**src/rtl/quiz_round_ctrl_pkg.sv**
```systemverilog
// -----------------------------------------------------------------------------
// quiz_pkg
// Shared types and constants for the 4-player quiz responder round controller.
//   state_t     : round sequencer states (IDLE, ARMED, ANSWER)
//   N_PLAYERS   : number of player keys
//   SCORE_W     : width of one player's score field
//   BCD_W       : width of one BCD digit
//   sec_to_bcd  : converts a 0..99 seconds value into two packed BCD digits
// -----------------------------------------------------------------------------
package quiz_pkg;

  typedef enum logic [1:0] {
    IDLE,
    ARMED,
    ANSWER
  } state_t;

  localparam int N_PLAYERS = 4;
  localparam int SCORE_W   = 4;
  localparam int BCD_W     = 4;

  // Tens digit in the upper nibble, units digit in the lower nibble.
  function automatic logic [2*BCD_W-1:0] sec_to_bcd(input int unsigned sec);
    logic [BCD_W-1:0] tens;
    logic [BCD_W-1:0] units;
    tens  = BCD_W'(sec / 10);
    units = BCD_W'(sec % 10);
    return {tens, units};
  endfunction

endpackage

```
**src/rtl/quiz_round_ctrl_bcd_countdown.sv**
```systemverilog
// -----------------------------------------------------------------------------
// bcd_countdown
// Tick divider plus a two-digit BCD seconds down-counter for the answer window.
//   CLK, RSTn : clock and asynchronous active-low reset
//   load      : load ANSWER_SEC into the digits and restart the divider
//   run       : the round stays in its answer phase this cycle; count down
//   TimerH/L  : remaining seconds, BCD tens / units (registered)
//   expire    : high in the cycle whose clock edge takes the counter to 00
// When neither load nor run is high the counter is held at 00, so the timer
// reads zero in the same cycle the round leaves its answer phase.
// -----------------------------------------------------------------------------
module bcd_countdown
  import quiz_pkg::*;
#(
  parameter int unsigned TICK_DIV   = 50_000_000,
  parameter int unsigned ANSWER_SEC = 20
) (
  input  logic             CLK,
  input  logic             RSTn,
  input  logic             load,
  input  logic             run,
  output logic [BCD_W-1:0] TimerH,
  output logic [BCD_W-1:0] TimerL,
  output logic             expire
);

  localparam int DIV_W = (TICK_DIV > 1) ? $clog2(TICK_DIV) : 1;
  localparam logic [DIV_W-1:0] DIV_LAST = DIV_W'(TICK_DIV - 1);
  localparam logic [2*BCD_W-1:0] LOAD_BCD = sec_to_bcd(ANSWER_SEC);

  logic [DIV_W-1:0] div_cnt;
  logic             tick;

  // The expiry strobe is combinational so the top can register the TimeOver
  // pulse on the same edge that the digits fall to 00.
  always_comb begin
    tick   = (div_cnt == DIV_LAST);
    expire = run && tick && (TimerH == '0) && (TimerL == BCD_W'(1));
  end

  always_ff @(posedge CLK or negedge RSTn) begin
    if (!RSTn) begin
      div_cnt <= '0;
      TimerH  <= '0;
      TimerL  <= '0;
    end else if (load) begin
      div_cnt <= '0;
      TimerH  <= LOAD_BCD[2*BCD_W-1:BCD_W];
      TimerL  <= LOAD_BCD[BCD_W-1:0];
    end else if (run) begin
      if (tick) begin
        div_cnt <= '0;
        if (TimerL == '0) begin
          TimerL <= BCD_W'(9);
          TimerH <= TimerH - BCD_W'(1);
        end else begin
          TimerL <= TimerL - BCD_W'(1);
        end
      end else begin
        div_cnt <= div_cnt + DIV_W'(1);
      end
    end else begin
      div_cnt <= '0;
      TimerH  <= '0;
      TimerL  <= '0;
    end
  end

endmodule

```
**src/rtl/quiz_round_ctrl.sv**
```systemverilog
// -----------------------------------------------------------------------------
// quiz_round_ctrl
// Round sequencer and first-press arbiter for the 4-player quiz responder.
//   CLK, RSTn       : clock and asynchronous active-low reset
//   Start           : host round switch (rise arms a round, low aborts it)
//   Key_In[3:0]     : player keys, bit 0 = player 1
//   Judge_OK/NG     : one-cycle verdict pulses for the granted answer
//   LED_Out[3:0]    : one-hot granted player
//   Player_Number   : granted player 1..4, 0 when none
//   TimerH/TimerL   : remaining answer seconds in BCD
//   Score_Bus[15:0] : four saturating 4-bit scores, [3:0] = player 1
//   Foul_Out[3:0]   : players disqualified for the current/pending round
//   Buzzer_Answer   : one-cycle pulse on grant
//   Buzzer_TimeOver : one-cycle pulse on countdown expiry
// -----------------------------------------------------------------------------
module quiz_round_ctrl
  import quiz_pkg::*;
#(
  parameter int unsigned TICK_DIV   = 50_000_000,
  parameter int unsigned ANSWER_SEC = 20,
  parameter int unsigned SCORE_MAX  = 9
) (
  input  logic                           CLK,
  input  logic                           RSTn,
  input  logic                           Start,
  input  logic [N_PLAYERS-1:0]           Key_In,
  input  logic                           Judge_OK,
  input  logic                           Judge_NG,
  output logic [N_PLAYERS-1:0]           LED_Out,
  output logic [3:0]                     Player_Number,
  output logic [BCD_W-1:0]               TimerH,
  output logic [BCD_W-1:0]               TimerL,
  output logic [N_PLAYERS*SCORE_W-1:0]   Score_Bus,
  output logic [N_PLAYERS-1:0]           Foul_Out,
  output logic                           Buzzer_Answer,
  output logic                           Buzzer_TimeOver
);

  localparam logic [SCORE_W-1:0] SCORE_TOP = SCORE_W'(SCORE_MAX);

  state_t               state;
  logic [N_PLAYERS-1:0] key_q;
  logic [N_PLAYERS-1:0] key_evt;
  logic                 start_q;
  logic                 start_evt;
  logic [1:0]           grant_idx;
  logic [SCORE_W-1:0]   score [N_PLAYERS];

  logic [N_PLAYERS-1:0] valid_evt;
  logic [1:0]           grant_sel;
  logic                 grant;
  logic                 stay_answer;
  logic                 expire;

  // Key and Start edges are registered before the FSM sees them, so a press
  // sampled at one edge is acted on at the next. Start goes through the same
  // stage so a Start rise and a key press sampled together reach the IDLE
  // state together and the key is recorded as a foul before arming.
  always_ff @(posedge CLK or negedge RSTn) begin
    if (!RSTn) begin
      key_q     <= '0;
      key_evt   <= '0;
      start_q   <= 1'b0;
      start_evt <= 1'b0;
    end else begin
      key_q     <= Key_In;
      key_evt   <= Key_In & ~key_q;
      start_q   <= Start;
      start_evt <= Start & ~start_q;
    end
  end

  // Fixed-priority arbitration among non-fouled presses; lowest index wins.
  // stay_answer tells the countdown whether the round survives this edge, so
  // judge pulses and aborts both suppress the expiry strobe and clear the
  // digits on the way back to IDLE.
  always_comb begin
    valid_evt = key_evt & ~Foul_Out;
    grant_sel = '0;
    for (int i = N_PLAYERS - 1; i >= 0; i--) begin
      if (valid_evt[i]) grant_sel = 2'(i);
    end
    grant       = (state == ARMED) && Start && (valid_evt != '0);
    stay_answer = (state == ANSWER) && Start && !Judge_OK && !Judge_NG;
  end

  bcd_countdown #(
    .TICK_DIV   (TICK_DIV),
    .ANSWER_SEC (ANSWER_SEC)
  ) u_countdown (
    .CLK    (CLK),
    .RSTn   (RSTn),
    .load   (grant),
    .run    (stay_answer),
    .TimerH (TimerH),
    .TimerL (TimerL),
    .expire (expire)
  );

  // Round sequencer. Every path back to IDLE from a round clears the grant
  // and the fouls; scores survive everything except reset. Abort has priority
  // over a verdict, and a verdict has priority over expiry.
  always_ff @(posedge CLK or negedge RSTn) begin
    if (!RSTn) begin
      state           <= IDLE;
      grant_idx       <= '0;
      LED_Out         <= '0;
      Player_Number   <= '0;
      Foul_Out        <= '0;
      Buzzer_Answer   <= 1'b0;
      Buzzer_TimeOver <= 1'b0;
      for (int i = 0; i < N_PLAYERS; i++) score[i] <= '0;
    end else begin
      Buzzer_Answer   <= 1'b0;
      Buzzer_TimeOver <= 1'b0;
      case (state)
        IDLE: begin
          Foul_Out <= Foul_Out | key_evt;
          if (start_evt) state <= ARMED;
        end
        ARMED: begin
          if (!Start) begin
            state         <= IDLE;
            LED_Out       <= '0;
            Player_Number <= '0;
            Foul_Out      <= '0;
          end else if (grant) begin
            state         <= ANSWER;
            grant_idx     <= grant_sel;
            LED_Out       <= N_PLAYERS'(1) << grant_sel;
            Player_Number <= 4'(grant_sel) + 4'd1;
            Buzzer_Answer <= 1'b1;
          end
        end
        ANSWER: begin
          if (!Start || Judge_OK || Judge_NG || expire) begin
            state         <= IDLE;
            LED_Out       <= '0;
            Player_Number <= '0;
            Foul_Out      <= '0;
          end
          if (Start) begin
            if (Judge_OK) begin
              if (score[grant_idx] < SCORE_TOP)
                score[grant_idx] <= score[grant_idx] + SCORE_W'(1);
            end else if (Judge_NG) begin
              if (score[grant_idx] != '0)
                score[grant_idx] <= score[grant_idx] - SCORE_W'(1);
            end else if (expire) begin
              Buzzer_TimeOver <= 1'b1;
            end
          end
        end
        default: begin
          state         <= IDLE;
          LED_Out       <= '0;
          Player_Number <= '0;
          Foul_Out      <= '0;
        end
      endcase
    end
  end

  // Scores are kept as an array and flattened onto the bus, player 1 lowest.
  always_comb begin
    Score_Bus = '0;
    for (int i = 0; i < N_PLAYERS; i++) begin
      Score_Bus[i*SCORE_W +: SCORE_W] = score[i];
    end
  end

endmodule

```
**config.mk**
```make
export PLATFORM = ihp-sg13g2
export DESIGN_NAME = quiz_round_ctrl
export DESIGN_NICKNAME = d
export VERILOG_FILES = /design/src/rtl/quiz_round_ctrl_pkg.sv /design/src/rtl/quiz_round_ctrl_bcd_countdown.sv /design/src/rtl/quiz_round_ctrl.sv
export SDC_FILE = /design/constraint.sdc
export NUM_CORES = 1
export LEC_CHECK = 0
export ABC_CLOCK_PERIOD_IN_PS = 3450
export BUFFER_PORTS_ARGS = -buffer_cell sg13g2_buf_2
export CAP_MARGIN = 20
export CORE_ASPECT_RATIO = 0.9
export CORE_MARGIN = 20
export CORE_UTILIZATION = 62
export CTS_BUF_LIST = sg13g2_buf_8 sg13g2_buf_16
export DETAILED_ROUTE_END_ITERATION = 16
export GPL_TIMING_DRIVEN = 0
export PLACE_DENSITY = 0.87
export SLEW_MARGIN = 10
export SYNTH_ARGS = -nofsm -noshare
export SYNTH_HDL_FRONTEND = slang
export SYNTH_SLANG_ARGS = --single-unit
```
**constraint.sdc**
```tcl
create_clock -name CLK -period 3.45 [get_ports CLK]
set_input_delay 0.69 -clock CLK [delete_from_list [all_inputs] [get_ports CLK]]
set_output_delay 0.69 -clock CLK [all_outputs]
set_load 0.005 [all_outputs]
```
# --- Word-level counts from Yosys, hierarchy flattened ---
# Index checks and enable logic that the tools add are counted.
totals:
  regBits: 78
  in_bits: 9
  out_inout_bits: 38
  wordCells: 124
classes:
  addsub: 6
  order_cmp: 3
  eq_ne: 11
  n_shift: 1
  mux: 48
  bitwise_logic: 9
  reduce_logical: 28
op_table:
  columns: ["operator", "count"]
  rows:
  - ["$mux W26", 3]
  - ["$mux W4", 17]
  - ["$mux W16", 4]
  - ["$pmux W4 S3", 3]
  - ["$bwmux W16", 2]
  - ["$add A26 B1 Y26 const B", 1]
  - ["$eq A26 B26 Y1 const B", 1]
  - ["$mux W2", 8]
  - ["$sub A4 B1 Y4 const B", 3]
  - ["$logic_and A1 B1 Y1", 9]
  - ["$ne A3 B3 Y1 const B", 3]
  - ["$reduce_and A3 Y1", 3]
  - ["$and A4 B4 Y4", 2]
  - ["$bmux W4 S2", 1]
  - ["$demux W4 S2", 1]
  - ["$logic_not A4 Y1", 2]
  - ["$mux W1", 8]
  - ["$not A4 Y4", 2]
  - ["$reduce_bool A4 Y1", 2]
  - ["$pmux W2 S3", 1]
  - ["$reduce_and A5 Y1", 1]
  - ["$add A4 B1 Y4 const B", 1]
  - ["$eq A4 B1 Y1 const B", 1]
  - ["$lt A4 B4 Y1 const B", 1]
  - ["17 further kinds", 26]

# --- Logic depth before layout (Yosys ltp) ---
# Gate-level depths: netlist of run 1.
logic_depth:
  word_depth: 12
  mapped_depth: 8
  ltp_nobuf: 6

# --- By module ---
# Synthesis of run 1 repeated with hierarchy kept, for this count alone.
hier_totals:
  cells_unflattened: 331
  hier_area_um2: 6549.9
by_module_without_submodules:
  columns: ["module", "instances", "cells_each", "area_each_um2", "seq_area_each_um2"]
  rows:
  - ["quiz_round_ctrl", 1, 149, 3333.0, 2057.5]
  - ["bcd_countdown", 1, 182, 3216.9, 1665.6]

# --- Worst setup path after synthesis of run 1 ---
# No wires, ideal clock.
synth_timing:
  path_kind: "input-to-reg"
  startpoint: "input Judge_OK"
  endpoint: "register score (netlist bit Score_Bus[11])"
  setup_time_ns: 0.122
  arrival_ns: 1.526
  t_required_ns: 3.328
  setup_slack_ns: 1.802
  path_stages: 5
  n_path_buf: 1
  path_cell_list: "buf_2 or3_2 nand4_1 nor3_2 mux2_1"
synth_between:
  elab_chain_cells: 2
  word_cells_on_any_way: 5
  cone_classes: "eq/ne: 1; mux: 1; reduce/logical: 3"
synth_lines:
  columns: ["item", "line", "text"]
  rows:
  - ["start: declaration", "quiz_round_ctrl.sv:27", "input logic Judge_OK,"]
  - ["$ne A2 B1 Y1 (no line) or $reduce_bool A2 Y1 (tied branches)", null, null]
  - ["$reduce_and A5 Y1 (no line)", null, null]
  - ["end signal: indexed assignment", "quiz_round_ctrl.sv:145", "score[grant_idx] <= score[grant_idx] + SCORE_W'(1);"]
  - ["end signal: indexed assignment", "quiz_round_ctrl.sv:148", "score[grant_idx] <= score[grant_idx] - SCORE_W'(1);"]
  - ["end: declaration", "quiz_round_ctrl.sv:47", "logic [SCORE_W-1:0] score [N_PLAYERS];"]
# Several ways; a longest one is shown, not always the timed one.
# A chain may end at the register's enable or synchronous reset.

# --- Worst setup path in the final report of run 1 ---
layout_timing:
  startpoint: "register grant_idx[0]"
  endpoint: "register score (netlist bit Score_Bus[15])"
layout_between:
  elab_chain_cells: 9
  word_cells_on_any_way: 22
  cone_classes: "add/sub: 2; order compare: 3; eq/ne: 1; mux: 11; bitwise: 1; reduce/logical: 4"
layout_lines:
  columns: ["item", "line", "text"]
  rows:
  - ["start: declaration", "quiz_round_ctrl.sv:46", "logic [1:0] grant_idx;"]
  - ["start signal: assignment", "quiz_round_ctrl.sv:129", "grant_idx <= grant_sel;"]
  - ["$not A2 Y3 (not written as such) *", null, null]
  - ["$bmux W4 S2 (tied with other cells)", null, null]
  - ["$mux W4 (not written as such) or $logic_and A1 B1 Y1 (tied branches)", null, null]
  - ["$mux W4, on equally long branches", null, null]
  - ["$sub A4 B1 Y4 or $demux W4 S2 (tied branches)", "quiz_round_ctrl.sv:148, quiz_round_ctrl.sv:145", null]
  - ["$bwmux W16", "quiz_round_ctrl.sv:148", null]
  - ["$mux W16", "quiz_round_ctrl.sv:147", "if (score[grant_idx] != '0)"]
  - ["$mux W16", "quiz_round_ctrl.sv:146", "end else if (Judge_NG) begin"]
  - ["$mux W16", "quiz_round_ctrl.sv:143", "if (Judge_OK) begin"]
# Mark *: on every way between the ends. The rest lies on a longest branch, timed or not. The select of a mux whose other input is x is not followed.

==> results.ini, run 1 <==
[status]
status=complete, but fails checks
violations=max-fanout violations

[job]
cap_violations=0

[power]
vdd_drop_max_mv=6.345
p_per_area_nw_per_um2=347.2
p_sw_mw=0.4784
power_frac_seq=0.509
combPwrFrac=0.126
p_leak_nw=181.2
clockPowerShare=0.365
p_sw_frac=0.1786
p_int_mw=2.201

[setup_path]
crit_chain=buf_16, mux4_1, or3_1, nand3_1, nand4_1, nor3_2, mux2_1
critPathMaxStageDelay_ns=0.31
end_kind=flip-flop
critPathTopFamily=simple AND/OR/NAND/NOR gates
critPathSlowestCell=nand4_1
start_kind=flip-flop
crit_required_ns=3.62
reg2reg_from=grant_idx[0]
worst-path-max-fanout=7
crit_type=reg -> reg
worstPathArrival_ns=1.98
crit_start=grant_idx[0]
crit_buf_inv=1

[finish]
fin_nets=409
final_common_cell=dfrbpq_1
layout-drive-gt1-share=0.1741
area_delta_synth_final_pct=20.41
final_cell_mix=dfrbpq_1, nor2_1, buf_2
fill_cells=369
stdcell_area_um2=7717
stdcell_count=402
antenna_cells=0

[sta]
tns_ns=0
hold_slack_ns=0.2255
layout_min_cycle_time_ns=1.808
worst_slack_ns=1.642
skew_ns=0.004277
drv_fanout=1
maxSlewHeadroom=0.8695
tightest_slew_ns=0.3272
finalSetupViolCount=0
finalCritPeriodShare=0.5242
rsz0062_at_grt=no
final-hold-violation-count=0
max_freq_mhz=553.0
report.final.slew_viol_count=0

[detailed_routing]
wirelength_um=10580
drt_pass1_iterations=4
drt_iter0_drc=164
postRouteAntennaNets=0
wl_per_cell_um=26.32
vias_per_cell=6.246
drc=0
num_vias=2511

[floorplanning]
tapCellCount=0
ioPinCount=47
fp-row-count=24
core_um2=9667
die_width_um=147.2
initial_core_util=0.6629
dieArea_um2=20080
die_h_um=136.5

[clocking]
ctsHoldBuffers=0
htreeDepth=4
path_clk_slew_ns=0.03
clock_path_buffers=2
cts_tree=built
cts_buffers=17
clk-insertion-delay-late_ns=0.29
clockRootBuffer=buf_8
cts.sinks=76
cts_resized=0
cts_setup_buffers=0

[synthesis]
synth_area_um2=6408
synth_top_area_share=0.5810
synth_area_leaders=dfrbpq_1, nor2_1, xnor2_1
synth.largest_area_cell=dfrbpq_1
synthCells=318
ys_types=32
postSynthAreaPerCell_um2=20.15
syn_nets=327
ys_ff_latch=76
ys.warnings.count=1
yosysSeqAreaShare=0.5810

[global_routing]
grt_use_total=0.07738
grt_pass1_wl_um=17130
metal4_usage=0.001435
grt_overflow=0
grtUsagemetal3=0.1145
first_global_vias=2630
use_metal2=0.2069
busiest_layer=Metal2
antenna_found_initial=0
grt_max_degree=17

[worst_hold_path]
holdCritPathClass=reg -> reg
hp-start=start_q

[place]
pre_cts_slack_ns=1.609
placed_cells=381
io_buffers=44
hpwl_um=7779
gp_congestion=0.5171
dpl_cell_area_um2=6946

-- cells by family (layout without fill, tap and decap cells) --
logic type | after synthesis | in the layout | share of synthesized area
compound gates | 30 | 30 | 0.04952
xor+xnor | 39 | 39 | 0.08834
buf+inv | 22 | 106 | 0.03086
flops | 76 | 76 | 0.5810
mux | 17 | 17 | 0.06059
other cells | 1 | 1 | 0.001133
simple gates | 133 | 133 | 0.1886
-- power by group through the flow --
stage	Combinational [mW]	Sequential [mW]	Clock, mW
5_1_grt	0.365	1.37	1.02
4_1_cts	0.342	1.37	0.990
2_1_floorplan	0.225	1.37	0
6_report	0.338	1.36	0.977
3_5_place_dp	0.336	1.38	0
3_3_place_gp	0.324	1.37	0
-- worst register-to-register path: stages, from the launching register on --
cell	delay, ns
dfrbpq_1	0.21
buf_16	0.10
mux4_1	0.27
or3_1	0.21
nand3_1	0.07
nand4_1	0.31
nor3_2	0.30
mux2_1	0.22
-- synth_stat cells, drive strengths merged --
cell type,n
o21ai,9
dfrbpq,76
nand2,14
and3,2
a21oi,6
nand4,10
mux2,13
mux4,4
nor3,10
nor2,49
and2,4
tielo,1
xor2,19
xnor2,20
nor4,6
a21o,10
nor2b,7
nand3b,1
a22oi,5
nand3,8
or3,2
inv,11
or2,4
or4,2
buf,11
and4,5
nand2b,9
-- sequential cells by signal, summed over array words and instances (netlist names), 4 cells and up --
| signal | flops |
|---|---|
| u_countdown.div_cnt | 26 |
| Score_Bus | 16 |
| Foul_Out | 4 |
| key_evt | 4 |
| key_q | 4 |
| u_countdown.TimerH | 4 |
| u_countdown.TimerL | 4 |
-- path summary, 6_finish.rpt --
kind	end	slack, ns	depth (start not counted)
setup / recovery	Score_Bus[15]	1.64	7
hold / removal	start_evt	0.23	1
setup reg to reg	Score_Bus[15]	1.64	7
hold reg to reg	start_evt	0.23	1
max in group asynchronous	Score_Bus[7]	2.17	4
min in group asynchronous	state[0]	0.87	3
-- metal layers --
layer   vias up  routed length, um
Metal1     1315                  -
Metal2     1159               5799
Metal3       37               4553
Metal4        0                228
Metal5        -                  0
-- per-stage QoR --
stage	power [mW]	utilization
floorplan	1.591	-
global placement	1.694	0.7042
detailed placement	1.711	0.7185
CTS	2.697	0.7982
global route	2.759	0.7982
finish	2.679	0.7982
-- layout make-up --
type | instances | area (um^2) | share of cell area
Buffer | 11 | 137.9 | 0.01787
Multi-Input combinational cell | 219 | 2480 | 0.3214
Sequential cell | 76 | 3723 | 0.4825
Timing Repair Buffer | 63 | 537.1 | 0.06960
Clock buffer | 17 | 749.3 | 0.09711
Tie cell | 1 | 7.258 | 0.0009405
Inverter | 11 | 59.88 | 0.007759
Clock inverter | 4 | 21.77 | 0.002822
No activity file was read; power rests on OpenSTA's default activity.
==> run 2, diff against run 1 <==
--- a/config.mk
+++ b/config.mk
@@ -5,16 +5,16 @@
 export SDC_FILE = /design/constraint.sdc
 export NUM_CORES = 1
 export LEC_CHECK = 0
-export ABC_CLOCK_PERIOD_IN_PS = 3450
+export ABC_CLOCK_PERIOD_IN_PS = 1800
 export BUFFER_PORTS_ARGS = -buffer_cell sg13g2_buf_2
 export CAP_MARGIN = 20
 export CORE_ASPECT_RATIO = 0.9
 export CORE_MARGIN = 20
-export CORE_UTILIZATION = 62
+export CORE_UTILIZATION = 57
 export CTS_BUF_LIST = sg13g2_buf_8 sg13g2_buf_16
 export DETAILED_ROUTE_END_ITERATION = 16
 export GPL_TIMING_DRIVEN = 0
-export PLACE_DENSITY = 0.87
+export PLACE_DENSITY = 0.81
 export SLEW_MARGIN = 10
 export SYNTH_ARGS = -nofsm -noshare
 export SYNTH_HDL_FRONTEND = slang
==> constraint.sdc (replaced) <==
create_clock -name CLK -period 1.8 [get_ports CLK]
set_input_delay 0.36 -clock CLK [delete_from_list [all_inputs] [get_ports CLK]]
set_output_delay 0.36 -clock CLK [all_outputs]
set_load 0.005 [all_outputs]
==> run 2 against run 1 <==
The flow still finishes with violations (max-fanout violations). Clock skew rose by 0.0022 ns. Sequential share of layout area shrank 0.57 points. Clock-buffer cell count stayed put. Clock power up 91%. Fmax rose by 3.2%. Worst hold slack worse by 0.069 ns.
==> results.ini, run 2 (synthesis gave the netlist of run 1 again) <==
[clocking]
path_clk_slew_ns=0.03
cts_tree=built
htreeDepth=4
cts.sinks=76
cts_buffers=17
clk-insertion-delay-late_ns=0.29
clock_path_buffers=2
clockRootBuffer=buf_8

[global_routing]
first_global_vias=2611
grt_pass1_wl_um=16580
grt_use_total=0.06968
grt_max_degree=17
metal4_usage=0.0002191
grtUsagemetal3=0.1078
busiest_layer=Metal2
antenna_found_initial=0
use_metal2=0.1805
grt_overflow=0

[setup_path]
crit_start=grant_idx[0]
worst-path-max-fanout=7
crit_end=Score_Bus[3]
worstPathArrival_ns=1.92
end_kind=flip-flop
reg2reg_from=grant_idx[0]
crit_type=reg -> reg
worstRegToRegCells=7
crit_required_ns=1.97
start_kind=flip-flop
rr_endpoint=Score_Bus[3]
reg2reg_slack_ns=0.05

[finish]
largest_reg_flops=26
final_cell_mix=dfrbpq_1, nor2_1, buf_2
area_delta_synth_final_pct=21.86
antenna_cells=0
final_common_cell=dfrbpq_1
regMostFlops=u_countdown.div_cnt
utilization=0.7421
fin_nets=412
layout-drive-gt1-share=0.1901

[detailed_routing]
drc=0
drt_pass1_iterations=4
vias_per_cell=6.163
drt_iter0_drc=130
wl_per_cell_um=26.52
wirelength_um=10740
postRouteAntennaNets=0
num_vias=2496

[sta]
layout_min_cycle_time_ns=1.753
skew_ns=0.006448
max_freq_mhz=570.5
worst_slack_ns=0.04719
hold_slack_ns=0.1568
finalSetupViolCount=0
tns_ns=0
final-hold-violation-count=0
finalCritPeriodShare=0.9738
report.final.slew_viol_count=0
drv_fanout=1
tightest_slew_ns=0.3628
maxSlewHeadroom=0.8553

[floorplanning]
tapCellCount=0
fp-row-count=25
ioPinCount=47
die_width_um=151.8
core_um2=10520
dieArea_um2=21340
die_h_um=140.6
initial_core_util=0.6090

[power]
p_per_area_nw_per_um2=658.1
combPwrFrac=0.127
clockPowerShare=0.365
p_int_mw=4.225
vdd_drop_max_mv=7.009
p_leak_nw=231.7
p_sw_mw=0.9144
power_frac_seq=0.509
p_sw_frac=0.1779

[status]
status=complete, but fails checks
violations=max-fanout violations

[job]
cap_violations=0

[worst_hold_path]
holdCritPathClass=in -> reg

[place]
io_buffers=44
gp_congestion=0.5205
pre_cts_slack_ns=-0.04134
hpwl_um=7861

## run 2: power groups by stage
stage / logic (mW) / registers (mW) / clock network [mW]
2_1_floorplan: 0.432 / 2.62 / 0
3_3_place_gp: 0.621 / 2.63 / 0
3_5_place_dp: 0.644 / 2.64 / 0
4_1_cts: 0.655 / 2.62 / 1.90
5_1_grt: 0.703 / 2.63 / 1.96
6_report: 0.653 / 2.61 / 1.87
## run 2: worst max-delay path: stages (launching register included)
cell and delay, ns:
dfrbpq_1 0.21, buf_16 0.10, mux4_1 0.27, or3_1 0.20, nand3_1 0.07, nand4_1 0.30, nor3_2 0.28, mux2_1 0.21
## run 2: per-stage QoR
stage	power [mW]	std cells	area [um^2]
2_1_floorplan	3.050	318	6408
3_3_place_gp	3.249	362	6808
3_5_place_dp	3.280	381	6946
4_1_cts	5.170	403	7731
5_1_grt	5.293	405	7809
6_report	5.139	405	7809
## run 2: worst min path at each step
stage / end / slack [ns] / from / cells after the start
after CTS: key_q[1] / 0.14 / Key_In[1] / 1
after floorplan: key_evt[0] / 0.21 / key_q[0] / 1
after detailed placement: key_evt[3] / 0.22 / key_q[3] / 1
after global placement: key_evt[3] / 0.22 / key_q[3] / 1
final: key_q[1] / 0.16 / Key_In[1] / 1
after global routing: key_q[1] / 0.13 / Key_In[1] / 1
## run 2: routing by layer
| metal | share of wire | routed length (um) |
|---|---|---|
| Metal2 | 0.55 | 5941 |
| Metal3 | 0.43 | 4657 |
| Metal4 | 0.013 | 141 |
| Metal5 | 0 | 0 |
## run 2: final cells by class
cell class                      count  area, um^2
Clock buffer                       17       749.3
Sequential cell                    76        3723
Fill cell                         426        2714
Buffer                             10       130.6
Clock inverter                      4       21.77
Multi-Input combinational cell    219        2495
Timing Repair Buffer               67       622.3
Inverter                           11       59.88
Tie cell                            1       7.258
## run 2: what timing repair did
item                                    4_1_cts  5_1_grt
endpoints found under the setup margin        6       27
hold buffers                                  0        0
setup buffers                                 1        3
gates resized for setup                       0        3
pin swaps                                     1        5
==> run 3, diff against run 2 <==
--- a/config.mk
+++ b/config.mk
@@ -15,6 +15,8 @@
 export DETAILED_ROUTE_END_ITERATION = 16
 export GPL_TIMING_DRIVEN = 0
 export PLACE_DENSITY = 0.81
+export RECOVER_POWER = 25
+export REMOVE_ABC_BUFFERS = 1
 export SLEW_MARGIN = 10
 export SYNTH_ARGS = -nofsm -noshare
 export SYNTH_HDL_FRONTEND = slang
==> run 3 against run 2 <==
The flow still finishes with violations (max-fanout violations). Clock power hardly changed. Core utilization is 1.3 points lower. Critical path depth is 1 higher. Worst setup slack worse by 0.0092 ns. Largest cell class unchanged. Worst hold slack better by 0.0032 ns. Non-clock buffer count is 3 lower. Highest routed layer unchanged. Via count is 1.8% higher. Wire length is 0.35% higher. Fmax is 0.52% lower.
==> results.ini, run 3 (synthesis gave the netlist of run 1 again) <==
[status]
status=complete, but fails checks
violations=max-fanout violations

[sta]
finalCritPeriodShare=0.9789
drv_fanout=1
maxSlewHeadroom=0.8607
tightest_slew_ns=0.3493
finalSetupViolCount=0
final-hold-violation-count=0
report.final.slew_viol_count=0
skew_ns=0.004569
layout_min_cycle_time_ns=1.762
max_freq_mhz=567.5
tns_ns=0

[setup_path]
worst-path-max-fanout=7
crit_required_ns=1.97
worstRegToRegCells=8
crit_cells=8
critPathMaxStageDelay_ns=0.34
crit_buf_inv=2
end_kind=flip-flop
start_kind=flip-flop
critPathSlowestCell=dfrbpq_1
worstPathArrival_ns=1.94
critPathTopFamily=simple AND/OR/NAND/NOR gates
crit_chain=mux4_1, or3_1, nand3_1, nand4_1, buf_2, nor3_2, buf_2, mux2_1
cp_common_cell=buf_2
crit_type=reg -> reg

[detailed_routing]
wl_per_cell_um=26.81
wirelength_um=10780
drc=0
num_vias=2541
vias_per_cell=6.321
postRouteAntennaNets=0
drt_iter0_drc=114
drt_pass1_iterations=4

[finish]
regArea_um2=3723
layout-drive-gt1-share=0.1517
final_cell_mix=dfrbpq_1, nor2_1, buf_2
fill_cells=432
antenna_cells=0
regMostFlops=u_countdown.div_cnt
largest_reg_flops=26
multiInputGateArea_um2=2480
area_delta_synth_final_pct=19.68
fin_nets=409
final_common_cell=dfrbpq_1

[global_routing]
grt_max_degree=17
first_global_vias=2640
grt_pass1_wl_um=16900
grt_overflow=0
antenna_found_initial=0
grt_use_total=0.07085

[power]
vdd_drop_max_mv=6.875
power.total_mw=5.076
p_leak_nw=237.5
p_per_area_nw_per_um2=661.9

[floorplanning]
fp-row-count=25
ioPinCount=47
tapCellCount=0
die_width_um=151.8
core_um2=10520
dieArea_um2=21340
die_h_um=140.6
initial_core_util=0.6090

[place]
gp_congestion=0.5141
io_buffers=45
hpwl_um=7601

[worst_hold_path]
holdPathStages=1
holdCritPathClass=in -> reg

[clocking]
cts.sinks=76
path_clk_slew_ns=0.03
cts_resized=0
clk-insertion-delay-late_ns=0.29
clockRootBuffer=buf_8
htreeDepth=4
cts_tree=built
ctsHoldBuffers=0
clock_path_buffers=2
cts_buffers=17

[job]
cap_violations=0

[run 3: final timing paths]
check,startpoint,to,slack [ns]
max,grant_idx[1],Score_Bus[5],0.04
min,Key_In[3],key_q[3],0.16
max reg2reg,grant_idx[1],Score_Bus[5],0.04
min reg2reg,key_q[2],key_evt[2],0.23
max in group asynchronous,RSTn,u_countdown.div_cnt[13],0.82
min in group asynchronous,RSTn,u_countdown.TimerL[3],0.43
[run 3: cell type report]
class | count | area share
tie cells | 1 | 0.0009463
clock buffers | 17 | 0.09771
repair buffers | 74 | 0.08185
multi-input cells | 219 | 0.3234
clock inverters | 4 | 0.002839
flip-flops and latches | 76 | 0.4855
inverters | 11 | 0.007807
[run 3: timing repair]
item	in CTS	in global routing
pin swaps	3	3
setup buffers	5	4
gates cloned	0	0
setup endpoints to repair	10	26
[run 3: where the power goes]
group | internal, mW | switching [mW]
registers | 2.52 | 0.123
clock network | 1.33 | 0.549
logic | 0.311 | 0.237
total | 4.17 | 0.909
[run 3: per-stage QoR]
stage / std cells / setup WS [ns] / util / area, um^2 / hold slack [ns]
after detailed placement: 372 / -0.02366 / 0.6484 / 6824 / 0.2205
after floorplan: 307 / 0.2071 / - / 6271 / 0.2144
after CTS: 398 / -0.0004272 / 0.7272 / 7653 / 0.1430
after global placement: 352 / -0.1597 / 0.6347 / 6679 / 0.2165
final: 402 / 0.03800 / 0.7288 / 7669 / 0.1601
after global routing: 402 / -0.01546 / 0.7288 / 7669 / 0.1432
[run 3: layer usage]
layer,wire length [um],track usage,up-vias
Metal5,0,0,-
Metal3,4708,0.1120,73
Metal1,-,-,1315
Metal4,383,0.001534,0
Metal2,5687,0.1790,1153
